This design was run with modified .lib files in place of the original ASAP7 PDK's. Gate delays, capacitances and power were changed (see the excerpt below), so these are not the results of the original ASAP7. The PDK's .lef, .gds and wire RC files are unchanged.

**config.mk**
```make
export PLATFORM = asap7
export DESIGN_NAME = euc_mc
export DESIGN_NICKNAME = d
export VERILOG_FILES = /design/src/rtl/euc_pkg.sv /design/src/rtl/euc_mem_timer.sv /design/src/rtl/euc_mc.sv
export SDC_FILE = /design/constraint.sdc
export NUM_CORES = 1
export LEC_CHECK = 0
export BUFFER_PORTS_ARGS = -buffer_cell BUFx4_ASAP7_75t_R
export CAP_MARGIN = 10
export CORE_ASPECT_RATIO = 2
export CORE_UTILIZATION = 55
export CORNER = TC
export CTS_CLUSTER_SIZE = 10
export DETAILED_ROUTE_END_ITERATION = 6
export GPL_TIMING_DRIVEN = 1
export PLACE_DENSITY_LB_ADDON = 0.2
export SKIP_CTS_REPAIR_TIMING = 1
export SLEW_MARGIN = 20
export SYNTH_ARGS = -nofsm -noshare
export SYNTH_HDL_FRONTEND = slang
export SYNTH_HIERARCHICAL = 1
export SYNTH_MINIMUM_KEEP_SIZE = 0
export SYNTH_SLANG_ARGS = --single-unit
export TC_NLDM_LIB_FILES = /design/modified/asap7sc7p5t_AO_RVT_TT_nldm_211120.lib /design/modified/asap7sc7p5t_INVBUF_RVT_TT_nldm_220122.lib /design/modified/asap7sc7p5t_OA_RVT_TT_nldm_211120.lib /design/modified/asap7sc7p5t_SIMPLE_RVT_TT_nldm_211120.lib /design/modified/asap7sc7p5t_SEQ_RVT_TT_nldm_220123.lib
```
**constraint.sdc**
```tcl
# times in ps, capacitances in fF
create_clock -name clk -period 454 [get_ports clk]
set_input_delay 0 -clock clk [delete_from_list [all_inputs] [get_ports clk]]
set_output_delay 0 -clock clk [all_outputs]
set_load 2 [all_outputs]
```
**src/rtl/euc_pkg.sv**
```systemverilog
// Shared definitions for the euc_mc execution unit controller:
// opcode encodings, ALU operation codes, write-data select codes and
// the controller state encoding.
package euc_pkg;

  // Instruction opcodes as presented by fetch/decode.
  localparam logic [3:0] OP_LD     = 4'd0;
  localparam logic [3:0] OP_AND    = 4'd1;
  localparam logic [3:0] OP_ST     = 4'd2;
  localparam logic [3:0] OP_ADD    = 4'd3;
  localparam logic [3:0] OP_ADDI   = 4'd4;
  localparam logic [3:0] OP_CMPLT  = 4'd5;
  localparam logic [3:0] OP_CMPEQ  = 4'd6;
  localparam logic [3:0] OP_CMPEQI = 4'd7;
  localparam logic [3:0] OP_SHR    = 4'd8;
  localparam logic [3:0] OP_SHL    = 4'd9;
  localparam logic [3:0] OP_INV    = 4'd10;
  localparam logic [3:0] OP_MVI    = 4'd11;

  // ALU operation codes driven to the data path.
  localparam logic [2:0] ALU_AND    = 3'd0;
  localparam logic [2:0] ALU_ADD    = 3'd1;
  localparam logic [2:0] ALU_INV    = 3'd2;
  localparam logic [2:0] ALU_SHL    = 3'd3;
  localparam logic [2:0] ALU_SHR    = 3'd4;
  localparam logic [2:0] ALU_PASS_B = 3'd5;

  // Register write-data source select.
  localparam logic [1:0] WD_ALU = 2'd0;
  localparam logic [1:0] WD_IMM = 2'd1;
  localparam logic [1:0] WD_MEM = 2'd2;

  typedef enum logic [1:0] {
    ST_IDLE = 2'd0,
    ST_EXEC = 2'd1,
    ST_MEM  = 2'd2,
    ST_ERR  = 2'd3
  } state_t;

endpackage

```
**src/rtl/euc_mem_timer.sv**
```systemverilog
// Memory wait-state timer. Counts cycles while enabled (saturating at
// 255), is cleared synchronously on entry to a memory access, and flags
// expiry on the cycle the count reaches MEM_TIMEOUT-1.
// Ports:
//   clk, rst  clock and asynchronous active-high reset
//   clear     zero the count (takes priority over enable)
//   enable    count this cycle (controller is in its MEM state)
//   expire    enable is high and the count equals MEM_TIMEOUT-1
module euc_mem_timer #(
  parameter int MEM_TIMEOUT = 15
) (
  input  logic clk,
  input  logic rst,
  input  logic clear,
  input  logic enable,
  output logic expire
);

  logic [7:0] count;

  // NOTE: sequential state is updated with non-blocking assignments so every
  // register samples pre-edge values regardless of process ordering.
  always_ff @(posedge clk or posedge rst) begin
    if (rst) begin
      count <= '0;
    end else if (clear) begin
      count <= '0;
    end else if (enable && count != 8'hFF) begin
      count <= count + 8'd1;
    end
  end

  assign expire = enable && (count == 8'(MEM_TIMEOUT - 1));

endmodule

```
**src/rtl/euc_mc.sv**
```systemverilog
// Multi-cycle execution unit controller. Accepts one decoded instruction
// at a time from fetch (valid/ready), drives the execution data path
// controls for one EXEC cycle, or runs a load/store against data memory
// with request/ack handshake and timeout. Illegal opcodes, out-of-range
// register indices and memory timeouts finish through a one-cycle ERR state.
// Ports:
//   clk, rst                       clock, asynchronous active-high reset
//   instr_valid_i / instr_ready_o  instruction handshake (ready only in IDLE)
//   opcode_i, src_reg_i, dst_reg_i decoded instruction fields
//   instr_done_o                   pulse on the final cycle of each instruction
//   illegal_o, mem_err_o           error pulses, coincident with done
//   data_mem_rd/wr_enb_o, mem_ack_i data memory request/ack
//   alu_op_o, src_sel_o, dst_sel_o, const_sel_o  data path operand/ALU controls
//   wr_en_o, wr_data_sel_o         one-hot register write enable and data source
//   flag_wr_o, cmp_mode_o          compare flag update and compare kind
module euc_mc
  import euc_pkg::*;
#(
  parameter  int NUM_REGS    = 4,
  parameter  int MEM_TIMEOUT = 15,
  localparam int REG_SEL_W   = (NUM_REGS > 2) ? $clog2(NUM_REGS) : 1
) (
  input  logic                 clk,
  input  logic                 rst,
  input  logic                 instr_valid_i,
  output logic                 instr_ready_o,
  input  logic [3:0]           opcode_i,
  input  logic [REG_SEL_W-1:0] src_reg_i,
  input  logic [REG_SEL_W-1:0] dst_reg_i,
  output logic                 instr_done_o,
  output logic                 illegal_o,
  output logic                 mem_err_o,
  output logic                 data_mem_rd_enb_o,
  output logic                 data_mem_wr_enb_o,
  input  logic                 mem_ack_i,
  output logic [2:0]           alu_op_o,
  output logic [REG_SEL_W-1:0] src_sel_o,
  output logic [REG_SEL_W-1:0] dst_sel_o,
  output logic                 const_sel_o,
  output logic [NUM_REGS-1:0]  wr_en_o,
  output logic [1:0]           wr_data_sel_o,
  output logic                 flag_wr_o,
  output logic                 cmp_mode_o
);

  state_t               state, state_nx;
  logic [3:0]           op_q;
  logic [REG_SEL_W-1:0] src_q, dst_q;
  logic                 mem_fail_q;   // ERR was entered from a memory timeout
  logic                 accept, bad_instr, is_mem_op, timer_clear, timer_expire;
  logic [NUM_REGS-1:0]  dst_onehot;

  assign instr_ready_o = (state == ST_IDLE);
  assign accept        = instr_valid_i & instr_ready_o;

  // Register indices are widened so the range check stays meaningful when
  // NUM_REGS is a power of two and the check can never fire.
  assign bad_instr = (opcode_i > OP_MVI)
                  || (5'(src_reg_i) >= 5'(NUM_REGS))
                  || (5'(dst_reg_i) >= 5'(NUM_REGS));
  assign is_mem_op   = (opcode_i == OP_LD) || (opcode_i == OP_ST);
  assign timer_clear = accept & ~bad_instr & is_mem_op;
  assign dst_onehot  = NUM_REGS'(1) << dst_q;

  euc_mem_timer #(.MEM_TIMEOUT(MEM_TIMEOUT)) u_timer (
    .clk    (clk),
    .rst    (rst),
    .clear  (timer_clear),
    .enable (state == ST_MEM),
    .expire (timer_expire)
  );

  always_ff @(posedge clk or posedge rst) begin
    if (rst) begin
      state      <= ST_IDLE;
      op_q       <= '0;
      src_q      <= '0;
      dst_q      <= '0;
      mem_fail_q <= 1'b0;
    end else begin
      state <= state_nx;
      if (accept) begin
        op_q  <= opcode_i;
        src_q <= src_reg_i;
        dst_q <= dst_reg_i;
      end
      if (state_nx == ST_ERR) begin
        mem_fail_q <= (state == ST_MEM);
      end
    end
  end

  // NOTE: every output is given a default before the case statement so no
  // path leaves a signal unassigned and no latch is inferred.
  always_comb begin
    state_nx          = state;
    instr_done_o      = 1'b0;
    illegal_o         = 1'b0;
    mem_err_o         = 1'b0;
    data_mem_rd_enb_o = 1'b0;
    data_mem_wr_enb_o = 1'b0;
    alu_op_o          = ALU_AND;
    src_sel_o         = '0;
    dst_sel_o         = '0;
    const_sel_o       = 1'b0;
    wr_en_o           = '0;
    wr_data_sel_o     = WD_ALU;
    flag_wr_o         = 1'b0;
    cmp_mode_o        = 1'b0;

    case (state)
      ST_IDLE: begin
        if (accept) begin
          if (bad_instr)      state_nx = ST_ERR;
          else if (is_mem_op) state_nx = ST_MEM;
          else                state_nx = ST_EXEC;
        end
      end

      ST_EXEC: begin
        instr_done_o = 1'b1;
        src_sel_o    = src_q;
        dst_sel_o    = dst_q;
        state_nx     = ST_IDLE;
        case (op_q)
          OP_AND:    begin wr_en_o = dst_onehot; alu_op_o = ALU_AND; end
          OP_ADD:    begin wr_en_o = dst_onehot; alu_op_o = ALU_ADD; end
          OP_ADDI:   begin wr_en_o = dst_onehot; alu_op_o = ALU_ADD; const_sel_o = 1'b1; end
          OP_SHR:    begin wr_en_o = dst_onehot; alu_op_o = ALU_SHR; end
          OP_SHL:    begin wr_en_o = dst_onehot; alu_op_o = ALU_SHL; end
          OP_INV:    begin wr_en_o = dst_onehot; alu_op_o = ALU_INV; end
          OP_MVI: begin
            wr_en_o       = dst_onehot;
            alu_op_o      = ALU_PASS_B;
            wr_data_sel_o = WD_IMM;
            const_sel_o   = 1'b1;
          end
          OP_CMPLT:  begin flag_wr_o = 1'b1; cmp_mode_o = 1'b0; end
          OP_CMPEQ:  begin flag_wr_o = 1'b1; cmp_mode_o = 1'b1; end
          OP_CMPEQI: begin flag_wr_o = 1'b1; cmp_mode_o = 1'b1; const_sel_o = 1'b1; end
          default: ;
        endcase
      end

      ST_MEM: begin
        src_sel_o         = src_q;
        dst_sel_o         = dst_q;
        data_mem_rd_enb_o = (op_q == OP_LD);
        data_mem_wr_enb_o = (op_q == OP_ST);
        // An ack on the expiry cycle still completes the access normally.
        if (mem_ack_i) begin
          instr_done_o = 1'b1;
          if (op_q == OP_LD) begin
            wr_en_o       = dst_onehot;
            wr_data_sel_o = WD_MEM;
          end
          state_nx = ST_IDLE;
        end else if (timer_expire) begin
          state_nx = ST_ERR;
        end
      end

      ST_ERR: begin
        instr_done_o = 1'b1;
        illegal_o    = ~mem_fail_q;
        mem_err_o    = mem_fail_q;
        state_nx     = ST_IDLE;
      end

      default: state_nx = ST_IDLE;
    endcase
  end

endmodule
```
**asap7_excerpts/config.mk**
```make
# Excerpt of asap7/config.mk
# The design's config.mk overrides what is set with ?=.
export DONT_USE_CELLS          = *x1p*_ASAP7* *xp*_ASAP7*
export DONT_USE_CELLS          += SDF* ICG*
export MIN_ROUTING_LAYER       ?= M2
export MIN_CLK_ROUTING_LAYER   ?= M4
export MAX_ROUTING_LAYER       ?= M7
```
**asap7_excerpts/tech.lef**
```lef
# Excerpt of asap7/lef/asap7_tech_1x_201209.lef
LAYER M2
  TYPE ROUTING ;
  DIRECTION HORIZONTAL ;
  WIDTH 0.018 ;
  PITCH 0.045 0.036 ;
END M2
LAYER M3
  TYPE ROUTING ;
  DIRECTION VERTICAL ;
  PITCH 0.036 ;
  WIDTH 0.018 ;
END M3
LAYER M4
  TYPE ROUTING ;
  DIRECTION HORIZONTAL ;
  PITCH 0.048 ;
  WIDTH 0.024 ;
END M4
LAYER M5
  TYPE ROUTING ;
  DIRECTION VERTICAL ;
  PITCH 0.048 ;
  WIDTH 0.024 ;
END M5
LAYER M6
  TYPE ROUTING ;
  DIRECTION HORIZONTAL ;
  PITCH 0.064 ;
  WIDTH 0.032 ;
END M6
LAYER M7
  TYPE ROUTING ;
  DIRECTION VERTICAL ;
  PITCH 0.064 ;
  WIDTH 0.032 ;
  TYPE ROUTING ;
  DIRECTION VERTICAL ;
END M7
# Excerpt of asap7/lef/asap7sc7p5t_28_R_1x_220121a.lef
SITE asap7sc7p5t
  CLASS CORE ;
  SIZE 0.054 BY 0.270 ;
END asap7sc7p5t
```
**asap7_excerpts/setRC.tcl**
```tcl
# Excerpt of asap7/setRC.tcl
# Resistance in kohm and capacitance in fF, per um of wire. Final timing uses extracted values instead.
set_layer_rc -layer M2 -resistance 4.62311E-02 -capacitance 1.84542E-01
set_layer_rc -layer M3 -resistance 3.63251E-02 -capacitance 1.53955E-01
set_layer_rc -layer M4 -resistance 2.03083E-02 -capacitance 1.89434E-01
set_layer_rc -layer M5 -resistance 1.93005E-02 -capacitance 1.71593E-01
set_layer_rc -layer M6 -resistance 1.18619E-02 -capacitance 1.76146E-01
set_layer_rc -layer M7 -resistance 1.25311E-02 -capacitance 1.47030E-01
set_wire_rc -signal -resistance 3.23151E-02 -capacitance 1.73323E-01
set_wire_rc -clock -resistance 5.13971E-02 -capacitance 1.44549E-01
```
**asap7_excerpts/modified/cells.lib**
```liberty
/* modified .lib (not the original values) */
/* An excerpt, not the whole library; the values are the modified ones that the flow read. It holds,
   for a selection of cell families, the type with the most instances after synthesis of the first
   run. It also covers part of the worst setup path after layout of the first run. Delay tables are
   given for some arcs of that path, cut to the rows and columns near its slews and loads. The other
   tables are samples, cut to their first index points. Units and nominal conditions, the same in
   each file, are given once. Other cells, attributes and tables are omitted. */
/* /design/modified/asap7sc7p5t_AO_RVT_TT_nldm_211120.lib (modified) */
library (asap7sc7p5t_AO_RVT_TT_nldm_211120) {
  delay_model : table_lookup;
  capacitive_load_unit (1,ff);
  leakage_power_unit : "1pW";
  time_unit : "1ps";
  voltage_unit : "1V";
  nom_voltage : 0.7;
  lu_table_template (delay_template_7x7_x1) {
    variable_1 : input_net_transition;
    variable_2 : total_output_net_capacitance;
  }
  cell (AO21x1_ASAP7_75t_R) {
    area : 0.08748;
    leakage_power () {
      value : 89.7864;
    }
    pin (Y) {
      direction : output;
      function : "(A1 * A2) + (B)";
      max_capacitance : 46.08;
      timing () {
        related_pin : "A1";
        timing_sense : positive_unate;
        timing_type : combinational;
        cell_rise (delay_template_7x7_x1) {
          index_1 ("5, 10, 20");
          index_2 ("0.72, 1.44");
          values ( \
            "26.7573, 32.0091", \
            "28.5353, 33.7845", \
            "31.8011, 37.0559" \
          );
        }
      }
    }
    pin (A1) {
      direction : input;
      capacitance : 0.394778;
    }
    pin (A2) {
      direction : input;
      capacitance : 0.404714;
    }
    pin (B) {
      direction : input;
      capacitance : 0.405223;
    }
  }
}
/* /design/modified/asap7sc7p5t_INVBUF_RVT_TT_nldm_220122.lib (modified) */
library (asap7sc7p5t_INVBUF_RVT_TT_nldm_211120) {
  lu_table_template (delay_template_7x7_x1) {
    variable_1 : input_net_transition;
    variable_2 : total_output_net_capacitance;
  }
  power_lut_template (power_template_7x7_x1) {
    variable_1 : input_transition_time;
    variable_2 : total_output_net_capacitance;
  }
  cell (BUFx4_ASAP7_75t_R) {
    area : 0.10206;
    pin (Y) {
      direction : output;
      function : "A";
      max_capacitance : 184.32;
      timing () {
        related_pin : "A";
        timing_sense : positive_unate;
        timing_type : combinational;
        cell_fall (delay_template_7x7_x1) {
          index_1 ("10, 20");
          index_2 ("2.88, 5.76");
          values ( \
            "28.452, 32.1497", \
            "32.102, 35.8124" \
          );
        }
      }
    }
    pin (A) {
      direction : input;
      capacitance : 0.468713;
    }
  }
  cell (BUFx6f_ASAP7_75t_R) {
    area : 0.1458;
    leakage_power () {
      value : 274.212;
    }
    pin (Y) {
      direction : output;
      function : "A";
      max_capacitance : 184.32;
      internal_power () {
        related_pin : "A";
        rise_power (power_template_7x7_x1) {
          index_1 ("5, 10, 20");
          index_2 ("2.88, 5.76");
          values ( \
            "0.505726, 0.528635", \
            "0.495315, 0.516579", \
            "0.480732, 0.498454" \
          );
        }
      }
    }
    pin (A) {
      direction : input;
      capacitance : 1.0465;
    }
  }
  cell (INVx1_ASAP7_75t_R) {
    area : 0.04374;
    leakage_power () {
      value : 40.4155;
    }
    pin (Y) {
      direction : output;
      function : "!A";
      max_capacitance : 46.08;
      timing () {
        related_pin : "A";
        timing_sense : negative_unate;
        timing_type : combinational;
        cell_rise (delay_template_7x7_x1) {
          index_1 ("5, 10, 20");
          index_2 ("0.72, 1.44");
          values ( \
            "6.42365, 9.15236", \
            "8.0904, 10.8028", \
            "10.7817, 14.1998" \
          );
        }
      }
    }
    pin (A) {
      direction : input;
      capacitance : 0.508341;
    }
  }
}
/* /design/modified/asap7sc7p5t_OA_RVT_TT_nldm_211120.lib (modified) */
library (asap7sc7p5t_OA_RVT_TT_nldm_211120) {
  lu_table_template (delay_template_7x7_x1) {
    variable_1 : input_net_transition;
    variable_2 : total_output_net_capacitance;
  }
  power_lut_template (power_template_7x7_x1) {
    variable_1 : input_transition_time;
    variable_2 : total_output_net_capacitance;
  }
  cell (OA211x2_ASAP7_75t_R) {
    area : 0.11664;
    pin (Y) {
      direction : output;
      function : "(A1 * B * C) + (A2 * B * C)";
      max_capacitance : 92.16;
      timing () {
        related_pin : "A2";
        timing_sense : positive_unate;
        timing_type : combinational;
        cell_fall (delay_template_7x7_x1) {
          index_1 ("10, 20");
          index_2 ("1.44, 2.88");
          values ( \
            "43.4108, 48.6362", \
            "47.2474, 52.467" \
          );
        }
      }
    }
    pin (A1) {
      direction : input;
      capacitance : 0.414878;
    }
    pin (A2) {
      direction : input;
      capacitance : 0.439372;
    }
    pin (B) {
      direction : input;
      capacitance : 0.33474;
    }
    pin (C) {
      direction : input;
      capacitance : 0.343786;
    }
  }
  cell (OA21x2_ASAP7_75t_R) {
    area : 0.10206;
    leakage_power () {
      value : 113.806;
    }
    pin (Y) {
      direction : output;
      function : "(A1 * B) + (A2 * B)";
      max_capacitance : 92.16;
      internal_power () {
        related_pin : "B";
        when : "(!A1 * A2)";
        rise_power (power_template_7x7_x1) {
          index_1 ("5, 10, 20");
          index_2 ("1.44, 2.88");
          values ( \
            "0.178497, 0.187123", \
            "0.174692, 0.183058", \
            "0.170392, 0.174264" \
          );
        }
      }
    }
    pin (A1) {
      direction : input;
      capacitance : 0.471481;
    }
    pin (A2) {
      direction : input;
      capacitance : 0.497157;
    }
    pin (B) {
      direction : input;
      capacitance : 0.486756;
    }
  }
}
/* /design/modified/asap7sc7p5t_SIMPLE_RVT_TT_nldm_211120.lib (modified) */
library (asap7sc7p5t_SIMPLE_RVT_TT_nldm_211120) {
  lu_table_template (delay_template_7x7_x1) {
    variable_1 : input_net_transition;
    variable_2 : total_output_net_capacitance;
  }
  cell (AND2x2_ASAP7_75t_R) {
    area : 0.08748;
    pin (Y) {
      direction : output;
      function : "(A * B)";
      max_capacitance : 92.16;
      timing () {
        related_pin : "B";
        timing_sense : positive_unate;
        timing_type : combinational;
        cell_fall (delay_template_7x7_x1) {
          index_1 ("10, 20");
          index_2 ("1.44, 2.88");
          values ( \
            "19.663, 22.619", \
            "23.1539, 26.0907" \
          );
        }
      }
    }
    pin (A) {
      direction : input;
      capacitance : 0.463993;
    }
    pin (B) {
      direction : input;
      capacitance : 0.505269;
    }
  }
  cell (AND3x1_ASAP7_75t_R) {
    area : 0.08748;
    leakage_power () {
      value : 59.4484;
    }
    pin (Y) {
      direction : output;
      function : "(A * B * C)";
      max_capacitance : 46.08;
      timing () {
        related_pin : "C";
        timing_sense : positive_unate;
        timing_type : combinational;
        cell_fall (delay_template_7x7_x1) {
          index_1 ("40, 80");
          index_2 ("0.72, 1.44, 2.88");
          values ( \
            "24.6787, 27.3361, 32.1481", \
            "31.8645, 34.6588, 39.4947" \
          );
        }
      }
    }
    pin (A) {
      direction : input;
      capacitance : 0.566165;
    }
    pin (B) {
      direction : input;
      capacitance : 0.530894;
    }
    pin (C) {
      direction : input;
      capacitance : 0.530198;
    }
  }
  cell (NAND2x1_ASAP7_75t_R) {
    area : 0.08748;
    leakage_power () {
      value : 71.1637;
    }
    pin (Y) {
      direction : output;
      function : "(!A) + (!B)";
      max_capacitance : 46.08;
      timing () {
        related_pin : "A";
        timing_sense : negative_unate;
        timing_type : combinational;
        cell_rise (delay_template_7x7_x1) {
          index_1 ("5, 10");
          index_2 ("0.72, 1.44, 2.88");
          values ( \
            "10.6884, 13.7415, 19.6965", \
            "12.4553, 15.6086, 21.5437" \
          );
        }
      }
    }
    pin (A) {
      direction : input;
      capacitance : 0.673324;
    }
    pin (B) {
      direction : input;
      capacitance : 0.673425;
    }
  }
  cell (NOR2x1_ASAP7_75t_R) {
    area : 0.08748;
    leakage_power () {
      value : 36.9283;
    }
    pin (Y) {
      direction : output;
      function : "(!A * !B)";
      max_capacitance : 46.08;
      timing () {
        related_pin : "A";
        timing_sense : negative_unate;
        timing_type : combinational;
        cell_rise (delay_template_7x7_x1) {
          index_1 ("5, 10");
          index_2 ("0.72, 1.44");
          values ( \
            "8.83134, 11.501", \
            "10.2621, 12.9529" \
          );
        }
      }
    }
    pin (A) {
      direction : input;
      capacitance : 0.89121;
    }
    pin (B) {
      direction : input;
      capacitance : 0.90529;
    }
  }
  cell (OR3x1_ASAP7_75t_R) {
    area : 0.08748;
    leakage_power () {
      value : 75.0777;
    }
    pin (Y) {
      direction : output;
      function : "(A) + (B) + (C)";
      max_capacitance : 46.08;
      timing () {
        related_pin : "A";
        timing_sense : positive_unate;
        timing_type : combinational;
        cell_rise (delay_template_7x7_x1) {
          index_1 ("5, 10, 20");
          index_2 ("0.72, 1.44");
          values ( \
            "11.309, 13.9102", \
            "12.7333, 15.3297", \
            "15.1771, 17.7797" \
          );
        }
      }
    }
    pin (A) {
      direction : input;
      capacitance : 0.455462;
    }
    pin (B) {
      direction : input;
      capacitance : 0.425858;
    }
    pin (C) {
      direction : input;
      capacitance : 0.426078;
    }
  }
  cell (TIEHIx1_ASAP7_75t_R) {
    area : 0.04374;
    leakage_power () {
      value : 0.666393;
    }
    pin (H) {
      direction : output;
      function : "1";
    }
  }
  cell (XNOR2x2_ASAP7_75t_R) {
    area : 0.16038;
    leakage_power () {
      value : 151.384;
    }
    pin (Y) {
      direction : output;
      function : "(A * B) + (!A * !B)";
      max_capacitance : 92.16;
      timing () {
        related_pin : "A";
        timing_sense : positive_unate;
        timing_type : combinational;
        when : "B";
        cell_rise (delay_template_7x7_x1) {
          index_1 ("5, 10, 20");
          index_2 ("1.44, 2.88, 5.76");
          values ( \
            "25.0254, 29.2488, 36.5017", \
            "26.3449, 30.5677, 37.8221", \
            "28.914, 33.1229, 40.3502" \
          );
        }
      }
    }
    pin (A) {
      direction : input;
      capacitance : 0.807304;
    }
    pin (B) {
      direction : input;
      capacitance : 0.780489;
    }
  }
}
/* /design/modified/asap7sc7p5t_SEQ_RVT_TT_nldm_220123.lib (modified) */
library (asap7sc7p5t_SEQ_RVT_TT_nldm_220123) {
  lu_table_template (delay_template_7x7) {
    variable_1 : input_net_transition;
    variable_2 : total_output_net_capacitance;
  }
  power_lut_template (passive_power_template_7x1) {
    variable_1 : input_transition_time;
  }
  cell (DFFASRHQNx1_ASAP7_75t_R) {
    area : 0.37908;
    leakage_power () {
      value : 164.476;
    }
    pin (QN) {
      direction : output;
      function : "IQN";
      max_capacitance : 46.08;
      timing () {
        related_pin : "CLK";
        timing_sense : non_unate;
        timing_type : rising_edge;
        cell_fall (delay_template_7x7) {
          index_1 ("20, 40");
          index_2 ("2.88, 5.76");
          values ( \
            "90.3828, 107.172", \
            "97.4674, 114.262" \
          );
        }
      }
    }
    pin (CLK) {
      direction : input;
      capacitance : 0.407351;
      internal_power () {
        when : "(!D * !RESETN * !SETN * !QN)";
        rise_power (passive_power_template_7x1) {
          index_1 ("5, 10");
          values ( \
            "0.224292, 0.221851" \
          );
        }
      }
    }
    pin (D) {
      direction : input;
      capacitance : 0.494278;
    }
    pin (RESETN) {
      direction : input;
      capacitance : 0.651015;
    }
    pin (SETN) {
      direction : input;
      capacitance : 0.949916;
    }
    ff (IQN,IQNN) {
      clear : "!SETN";
      clocked_on : "CLK";
      next_state : "!D";
      preset : "!RESETN";
    }
  }
}
```
Results with the modified .lib:
== The excerpt's cells in the synthesized netlist of the first run ==
Cells by type
  DFFASRHQNx1: number 19, area of all instances 7.203 µm²
  OA21x2: number 16, area of all instances 1.633 µm²
  INVx1: number 16, area of all instances 0.700 µm²
  AND3x1: number 11, area of all instances 0.962 µm²
  AO21x1: number 8, area of all instances 0.700 µm²
  BUFx6f: number 7, area of all instances 1.021 µm²
  AND2x2: number 7, area of all instances 0.612 µm²
  NOR2x1: number 6, area of all instances 0.525 µm²
  OA211x2: number 5, area of all instances 0.583 µm²
  OR3x1: number 5, area of all instances 0.437 µm²
  NAND2x1: number 4, area of all instances 0.350 µm²
  XNOR2x2: number 2, area of all instances 0.321 µm²
  TIEHIx1: number 2, area of all instances 0.087 µm²
  other types (20): number 40, area of all instances 4.447 µm²
  all cells: number 148, area of all instances 19.581 µm²

== Worst setup path after layout of the first run, arc by arc ==
Loads are pin plus wire capacitance. Wire resistance can move a delay away from a plain table lookup.
Start of the path
  kind: register -> output
  clock arrival at the launching flip-flop: 43.6 ps
Arcs
  DFFASRHQNx1: arc CLK to QN, edge in and out rise to fall, input wire delay 0.0 ps, slew at the input 29.4 ps, load capacitance 4.48 fF, cell delay 102.8 ps
  AND3x1: arc C to Y, edge in and out fall to fall, input wire delay 0.3 ps, slew at the input 63.6 ps, load capacitance 1.86 fF, cell delay 33.0 ps
  AND2x2: arc B to Y, edge in and out fall to fall, input wire delay 0.2 ps, slew at the input 16.5 ps, load capacitance 1.06 fF, cell delay 21.1 ps
  OA21x2: arc A1 to Y, edge in and out fall to fall, input wire delay 0.1 ps, slew at the input 8.7 ps, load capacitance 2.23 fF, cell delay 35.1 ps
  OA211x2: arc A2 to Y, edge in and out fall to fall, input wire delay 0.1 ps, slew at the input 18.8 ps, load capacitance 0.59 fF, cell delay 43.7 ps
  BUFx4: arc A to Y, edge in and out fall to fall, input wire delay 0.1 ps, slew at the input 16.5 ps, load capacitance 2.14 fF, cell delay 29.8 ps
End of the path
  data arrival time: 310.0 ps
  required time: 454.0 ps
  setup slack: 144.0 ps

Results with the modified .lib:
==> results of run 1 <==
## worst max-delay path, cell delays in order, from the launching register on
cell	delay, ps
DFFASRHQNx1	103
AND3x1	33
AND2x2	21
OA21x2	35
OA211x2	44
BUFx4	30
## flip-flops by register name, indices dropped and copies added, names as in the netlist
register and flops:
op_q 4, dst_q 2, u_timer/count 8, src_q 2, state 2, mem_fail_q 1
## kinds of logic after synthesis
kind of cell              count (synthesis)
AOI/OAI and AO/OA                        39
xor gates and xnor gates                  3
buffers and inverters                    34
DFF                                      19
other                                     2
and+or+nand+nor                          51
## power by group
| part | switching (mW) | internal, mW |
|---|---|---|
| registers | 0.0195 | 0.0480 |
| clock network | 0.0130 | 0.00908 |
| logic | 0.0292 | 0.0395 |
| total | 0.0617 | 0.0966 |
## worst max-delay path by stage
stage | cells past startpoint | endpoint | slack (ps)
6_report | 5 | wr_en_o[1] | 144
5_1_grt | 5 | wr_en_o[1] | 133
4_1_cts | 5 | wr_en_o[1] | 145
3_5_place_dp | 5 | u_timer/count[4] | 149
3_3_place_gp | 5 | u_timer/count[4] | 157
2_1_floorplan | 7 | state[0] | 178
## layout by cell type (no fill, tap or decap), types with 2 or more instances in the layout
cell and instances:
AND2x2 7, AND2x4 3, AND3x1 11, AND4x1 3
AO21x1 8, AOI21x1 3, BUFx2 18, BUFx4 33
DFFASRHQNx1 19, INVx1 16, INVx2 3, NAND2x1 4
NOR2x1 6, NOR3x1 2, OA211x2 5, OA21x2 16
OAI21x1 4, OR3x1 5, OR4x1 4, OR4x2 2
TIEHIx1 19, XNOR2x2 2
## routing by layer
metal  vias up  share of wire
M1         589              -
M2         831           0.28
M3          83           0.62
M4          20          0.064
M5           0          0.038
M6           0              0
M7           -              0
## stage by stage
| stage | util | instances | instance area (sq um) | hold WS [ps] | total power, mW |
|---|---|---|---|---|---|
| floorplan | - | 165 | 20.3 | -14.0 | 0.128 |
| global placement | 0.708 | 244 | 23.9 | 15.3 | 0.134 |
| detailed placement | 0.708 | 244 | 23.9 | 16.2 | 0.135 |
| CTS | 0.717 | 248 | 24.1 | -39.4 | 0.156 |
| global route | 0.747 | 262 | 25.2 | -0.531 | 0.164 |
| finish | 0.747 | 262 | 25.2 | 0.669 | 0.158 |
## area by class of cell
class	instances	area, sq um
Timing Repair Buffer	47	4.39
Tap cell	60	1.75
Sequential cell	19	7.20
Inverter	20	0.962
Fill cell	203	8.51
Multi-Input combinational cell	93	9.74
Clock buffer	4	0.292
Tie cell	19	0.831
==> flow_summary_export.csv, run 1 <==
group,metric,value,unit
timing,worst_pin_slew,90.3,ps
clock_network,cts-root-buf,"BUFx2",
synthesis,synth-seq-area-share,0.368,
die,fp.dieW,6.22,um
timing,max_freq,3230,MHz
timing,fin_crit,310,ps
global_routing,grt_pass1_wl,595,um
timing,setup_ws,144,ps
route,wl_m2,109,um
critical_path,startpoint,"op_q[1]",
die,ioPinCount,34,
synthesis,synth.distinct_cells,33,
critical_path,cp_max_fo,6,
critical_path,crit_type,"reg -> out",
timing,finalSetupTns,0,ps
die,core_area,33.7,sq um
timing,drv_slew,0,
critical_path,arrival,310,ps
timing,finClkSkew,3.74,ps
critical_path,cp-end-kind,"output pin",
run,maxCapViolCount,0,
timing,slew_headroom,0.718,
synthesis,synth_comb_area_leader,"simple AND/OR/NAND/NOR gates",
critical_path,rrSetupSlack,146,ps
synthesis,synthArstFlopShare,1.00,
critical_path,r2r_cells,5,
clock_network,clk_latency,44,ps
synthesis,yosys.area_share.simple,0.257,
place,gp_congestion,0.553,
place,pre_cts_slack,149,ps
synthesis,ys.flop_type,"DFFASRHQNx1",
route,wl_m3,240,um
global_routing,gr-usage-m2,0.110,
timing,finalHoldViolCount,0,
critical_path,r2r_end,"u_timer/count[4]",
layout,diodes,0,
synthesis,synth-xor-area-share,0.0246,
route,vias_per_cell,5.81,
layout,nets,215,
die,start_util,0.581,
route,ant_nets,0,
synthesis,synth_top_area_share,0.368,
layout,drive_above_1_share,0.465,
global_routing,grt_pass1_vias,1396,
synthesis,synth_cells,148,
timing,grt_setup_unrepaired,"false",
route,avgRoutedWirePerCell,1.49,um
power,power_per_cell_area,6290,mW/mm^2
global_routing,grt_max_degree,12,
place,place_hpwl,327,um
route,drt_iter0_drc,40,
route,wl_m4,25,um
synthesis,ys_ff_latch,19,
global_routing,use_m4,0.0201,
clock_network,cts.sinks,19,
critical_path,timing.rr.start,"state[1]",
synthesis,synthTopCellsByCount,"19 x DFFASRHQNx1, 16 x INVx1, 16 x OA21x2",
clock_network,cts_tree,"built",
synthesis,synth_fa_ha_area_frac,0,
synthesis,yosysTopAreaCell,"DFFASRHQNx1",
synthesis,yosys_warnings,33,
critical_path,cp-start-kind,"flip-flop",
die,fp-row-count,30,
synthesis,synth_compound_area_frac,0.216,
route,vias,1523,
clock_network,clock_path_buffers,2,
route,first_pass_iters,3,
power,p_leak,13.1,nW
synthesis,ys_top_cells_by_area,"DFFASRHQNx1 37%, OA21x2 8.3%, BUFx6f 5.2%, AND3x1 4.9%, AO21x1 3.6%",
power,vdd_drop_max,2.06,mV
timing,fin_crit_sh,0.683,
place,numPortBuffers,33,
clock_network,htree_num_levels,1,
hold_path,hold_class,"in -> async",
clock_network,cts_buffers,3,
die,die-area,64.9,sq um
global_routing,m3_usage,0.186,
status,status,"completed",
global_routing,busiest_layer,"M3",
global_routing,overflow,0,
synthesis,yosys.cell_count.top_type,"DFFASRHQNx1",
clock_network,clk_pin_slew,29,ps
synthesis,syn_area,19.6,sq um
timing,finalSetupViolCount,0,
global_routing,grt.total_usage,0.0732,
critical_path,crit_required,454,ps
route,drc,0,
die,die_h,10.4,um
synthesis,avgSynthCellArea,0.132,sq um
route,wirelength,390,um
layout,area_growth,28.5,%
Power figures use the tool's default switching activity.
==> run 2: changes to the inputs <==
Settings changed: ABC_AREA from default to 1.
Clock period 454 ps to 295 ps, I/O delays scaled along.
Results with the modified .lib:
==> flow_summary_export.csv, run 2 <==
group,metric,value,unit
layout,stdcell_count,327,
critical_path,cp-start-kind,"flip-flop",
hold_path,hold_path_depth,3,
global_routing,grt_pass1_vias,1618,
synthesis,syn_area,23.4,sq um
timing,finalHoldViolCount,0,
critical_path,path_delay_family,"flip-flops",
clock_network,cts_tree,"built",
route,drc,0,
critical_path,r2r_cells,8,
timing,max_freq,3480,MHz
critical_path,startpoint,"op_q[2]",
global_routing,overflow,0,
layout,fillers,204,
layout,drive_above_1_share,0.391,
route,avgRoutedWirePerCell,1.24,um
clock_network,cts-root-buf,"BUFx2",
synthesis,ys_top_cells_by_area,"DFFASRHQNx1 31%, NOR2x1 11%, NAND2x1 7.5%, NAND2x2 6.9%, NAND3x1 5.5%",
route,ant_nets,0,
critical_path,slowest_stage,"DFFASRHQNx1",
critical_path,path_cells,"BUFx3, INVx1, OR3x1, OR4x1, NAND2x1, BUFx4",
synthesis,yosysTopAreaCell,"DFFASRHQNx1",
route,wirelength,404,um
route,vias_per_cell,5.09,
hold_path,hp-start,"opcode_i[1]",
synthesis,ys_ff_latch,19,
layout,diodes,0,
synthesis,synth.distinct_cells,27,
place,dp_cells,295,
route,first_pass_iters,2,
critical_path,r2r_end,"u_timer/count[4]",
global_routing,grt_pass1_wl,661,um
layout,area_growth,35.1,%
layout,top_register,"u_timer/count",
place,place_hpwl,341,um
place,numPortBuffers,33,
global_routing,grt_max_degree,19,
synthesis,synthTopCellsByCount,"30 x NOR2x1, 29 x INVx1, 20 x NAND2x1",
clock_network,clk_pin_slew,32,ps
die,fp.dieW,6.61,um
die,die-area,74.1,sq um
critical_path,cp_max_fo,5,
timing,fin_crit_sh,0.975,
die,start_util,0.578,
hold_path,hold_end,"op_q[1]",
timing,drv_slew,0,
synthesis,yosys.cell_count.top_type,"NOR2x1",
power,total_power,287,uW
die,core_area,40.4,sq um
power,vdd_drop_max,3.55,mV
hold_path,hold_class,"in -> reg",
timing,grt_setup_unrepaired,"true",
critical_path,cp-end-kind,"output pin",
timing,finClkSkew,4.23,ps
synthesis,avgSynthCellArea,0.124,sq um
clock_network,cts.sinks,19,
critical_path,crit_required,295,ps
route,vias,1666,
timing,slew_headroom,0.735,
synthesis,synth_top_area_share,0.308,
run,maxCapViolCount,0,
layout,nets,274,
layout,top_regs,"u_timer/count x8, op_q x4",
clock_network,clk_latency,45,ps
synthesis,synth_cells,188,
timing,fin_crit,288,ps
route,drt_iter0_drc,26,
synthesis,yosys_warnings,33,
critical_path,crit_type,"reg -> out",
layout,layout_common_cells,"33 x BUFx4, 29 x INVx1, 28 x NOR2x1",
clock_network,cts_buffers,3,
synthesis,synthArstFlopShare,1.00,
critical_path,arrival,288,ps
critical_path,timing.rr.start,"state[0]",
clock_network,htree_num_levels,1,
clock_network,clock_path_buffers,2,
layout,largest_reg_flops,8,
global_routing,grt.total_usage,0.0681,
die,fp-row-count,33,
critical_path,rrSetupSlack,9,ps
timing,worst_pin_slew,84.8,ps
place,gp_congestion,0.557,
layout,final_common_cell,"BUFx4",
status,status,"completed",
power,power_per_cell_area,9100,mW/mm^2
die,ioPinCount,34,
synthesis,synth-seq-area-share,0.308,
critical_path,critPathBufInv,3,
die,die_h,11.2,um
critical_path,max_stage_delay,95,ps
timing,finalSetupViolCount,0,
power,p_leak,15.9,nW
synthesis,ys.flop_type,"DFFASRHQNx1",
==> run 2: cell types whose count changed in the layout (fill, tap and decap cells not counted), moves of 6 or more <==
cell     delta
NOR2x1     +22
BUFx3      +15
OA21x2     -15
NAND2x1    +14
INVx1      +13
NAND2x2    +13
NAND3x1     +8
NOR2x2      +8
AND2x2      -6
==> run 2: kinds of logic (layout without fill, tap and decap cells) <==
logic type / Yosys count / after routing / share of synthesized area
simple gates: 104 / 104 / 0.498
buf+inv: 45 / 101 / 0.107
flops: 19 / 19 / 0.308
compound gates: 15 / 15 / 0.0630
xor+xnor: 3 / 3 / 0.0206
other cells: 2 / 19 / 0.00375
==> run 2: how the worst max path moves through the flow <==
stage / endpoint / cells past startpoint
floorplan: mem_fail_q / 11
global placement: u_timer/count[5] / 7
detailed placement: mem_fail_q / 11
CTS: wr_en_o[1] / 8
global route: wr_en_o[2] / 6
finish: wr_en_o[2] / 6
==> run 2: metrics by stage <==
stage	hold slack (ps)	setup TNS, ps	setup WS [ps]	instance area [sq um]	utilization
global route	0.654	-9.77	-3.06	31.6	0.781
global placement	16.1	0	26.7	28.7	0.709
detailed placement	16.4	0	21.5	28.7	0.709
CTS	-41.3	-42.1	-15.3	29.1	0.720
floorplan	-14.0	0	21.5	24.1	-
finish	3.33	0	7.45	31.6	0.781
==> run 2: area by class of cell <==
cell class | count | area, sq um | share of cell area
Timing Repair Buffer | 64 | 5.85 | 0.185
Clock buffer | 4 | 0.423 | 0.0134
Tie cell | 19 | 0.831 | 0.0263
Multi-Input combinational cell | 122 | 13.8 | 0.438
Inverter | 33 | 1.52 | 0.0480
Tap cell | 66 | 1.92 | 0.0610
Sequential cell | 19 | 7.20 | 0.228
==> run 2: worst min-delay path: stages <==
cell	delay [ps]
BUFx2	15
BUFx4	24
AO21x1	32
==> run 2: metal layers <==
layer / GRT usage / wire length [um] / up-vias
M2: 0.110 / 117 / 885
M5: 0.0229 / 16 / 0
M7: 0 / 0 / -
M1: - / - / 700
M4: 0.0116 / 21 / 18
M3: 0.176 / 249 / 63
M6: 0 / 0 / 0
==> run 2: where the power goes <==
group | internal [mW] | total, mW | leakage [nW] | switching, mW
Sequential | 0.0718 | 0.0927 | 1.75 | 0.0209
Clock | 0.0249 | 0.0463 | 0.343 | 0.0213
Combinational | 0.0719 | 0.148 | 13.9 | 0.0765
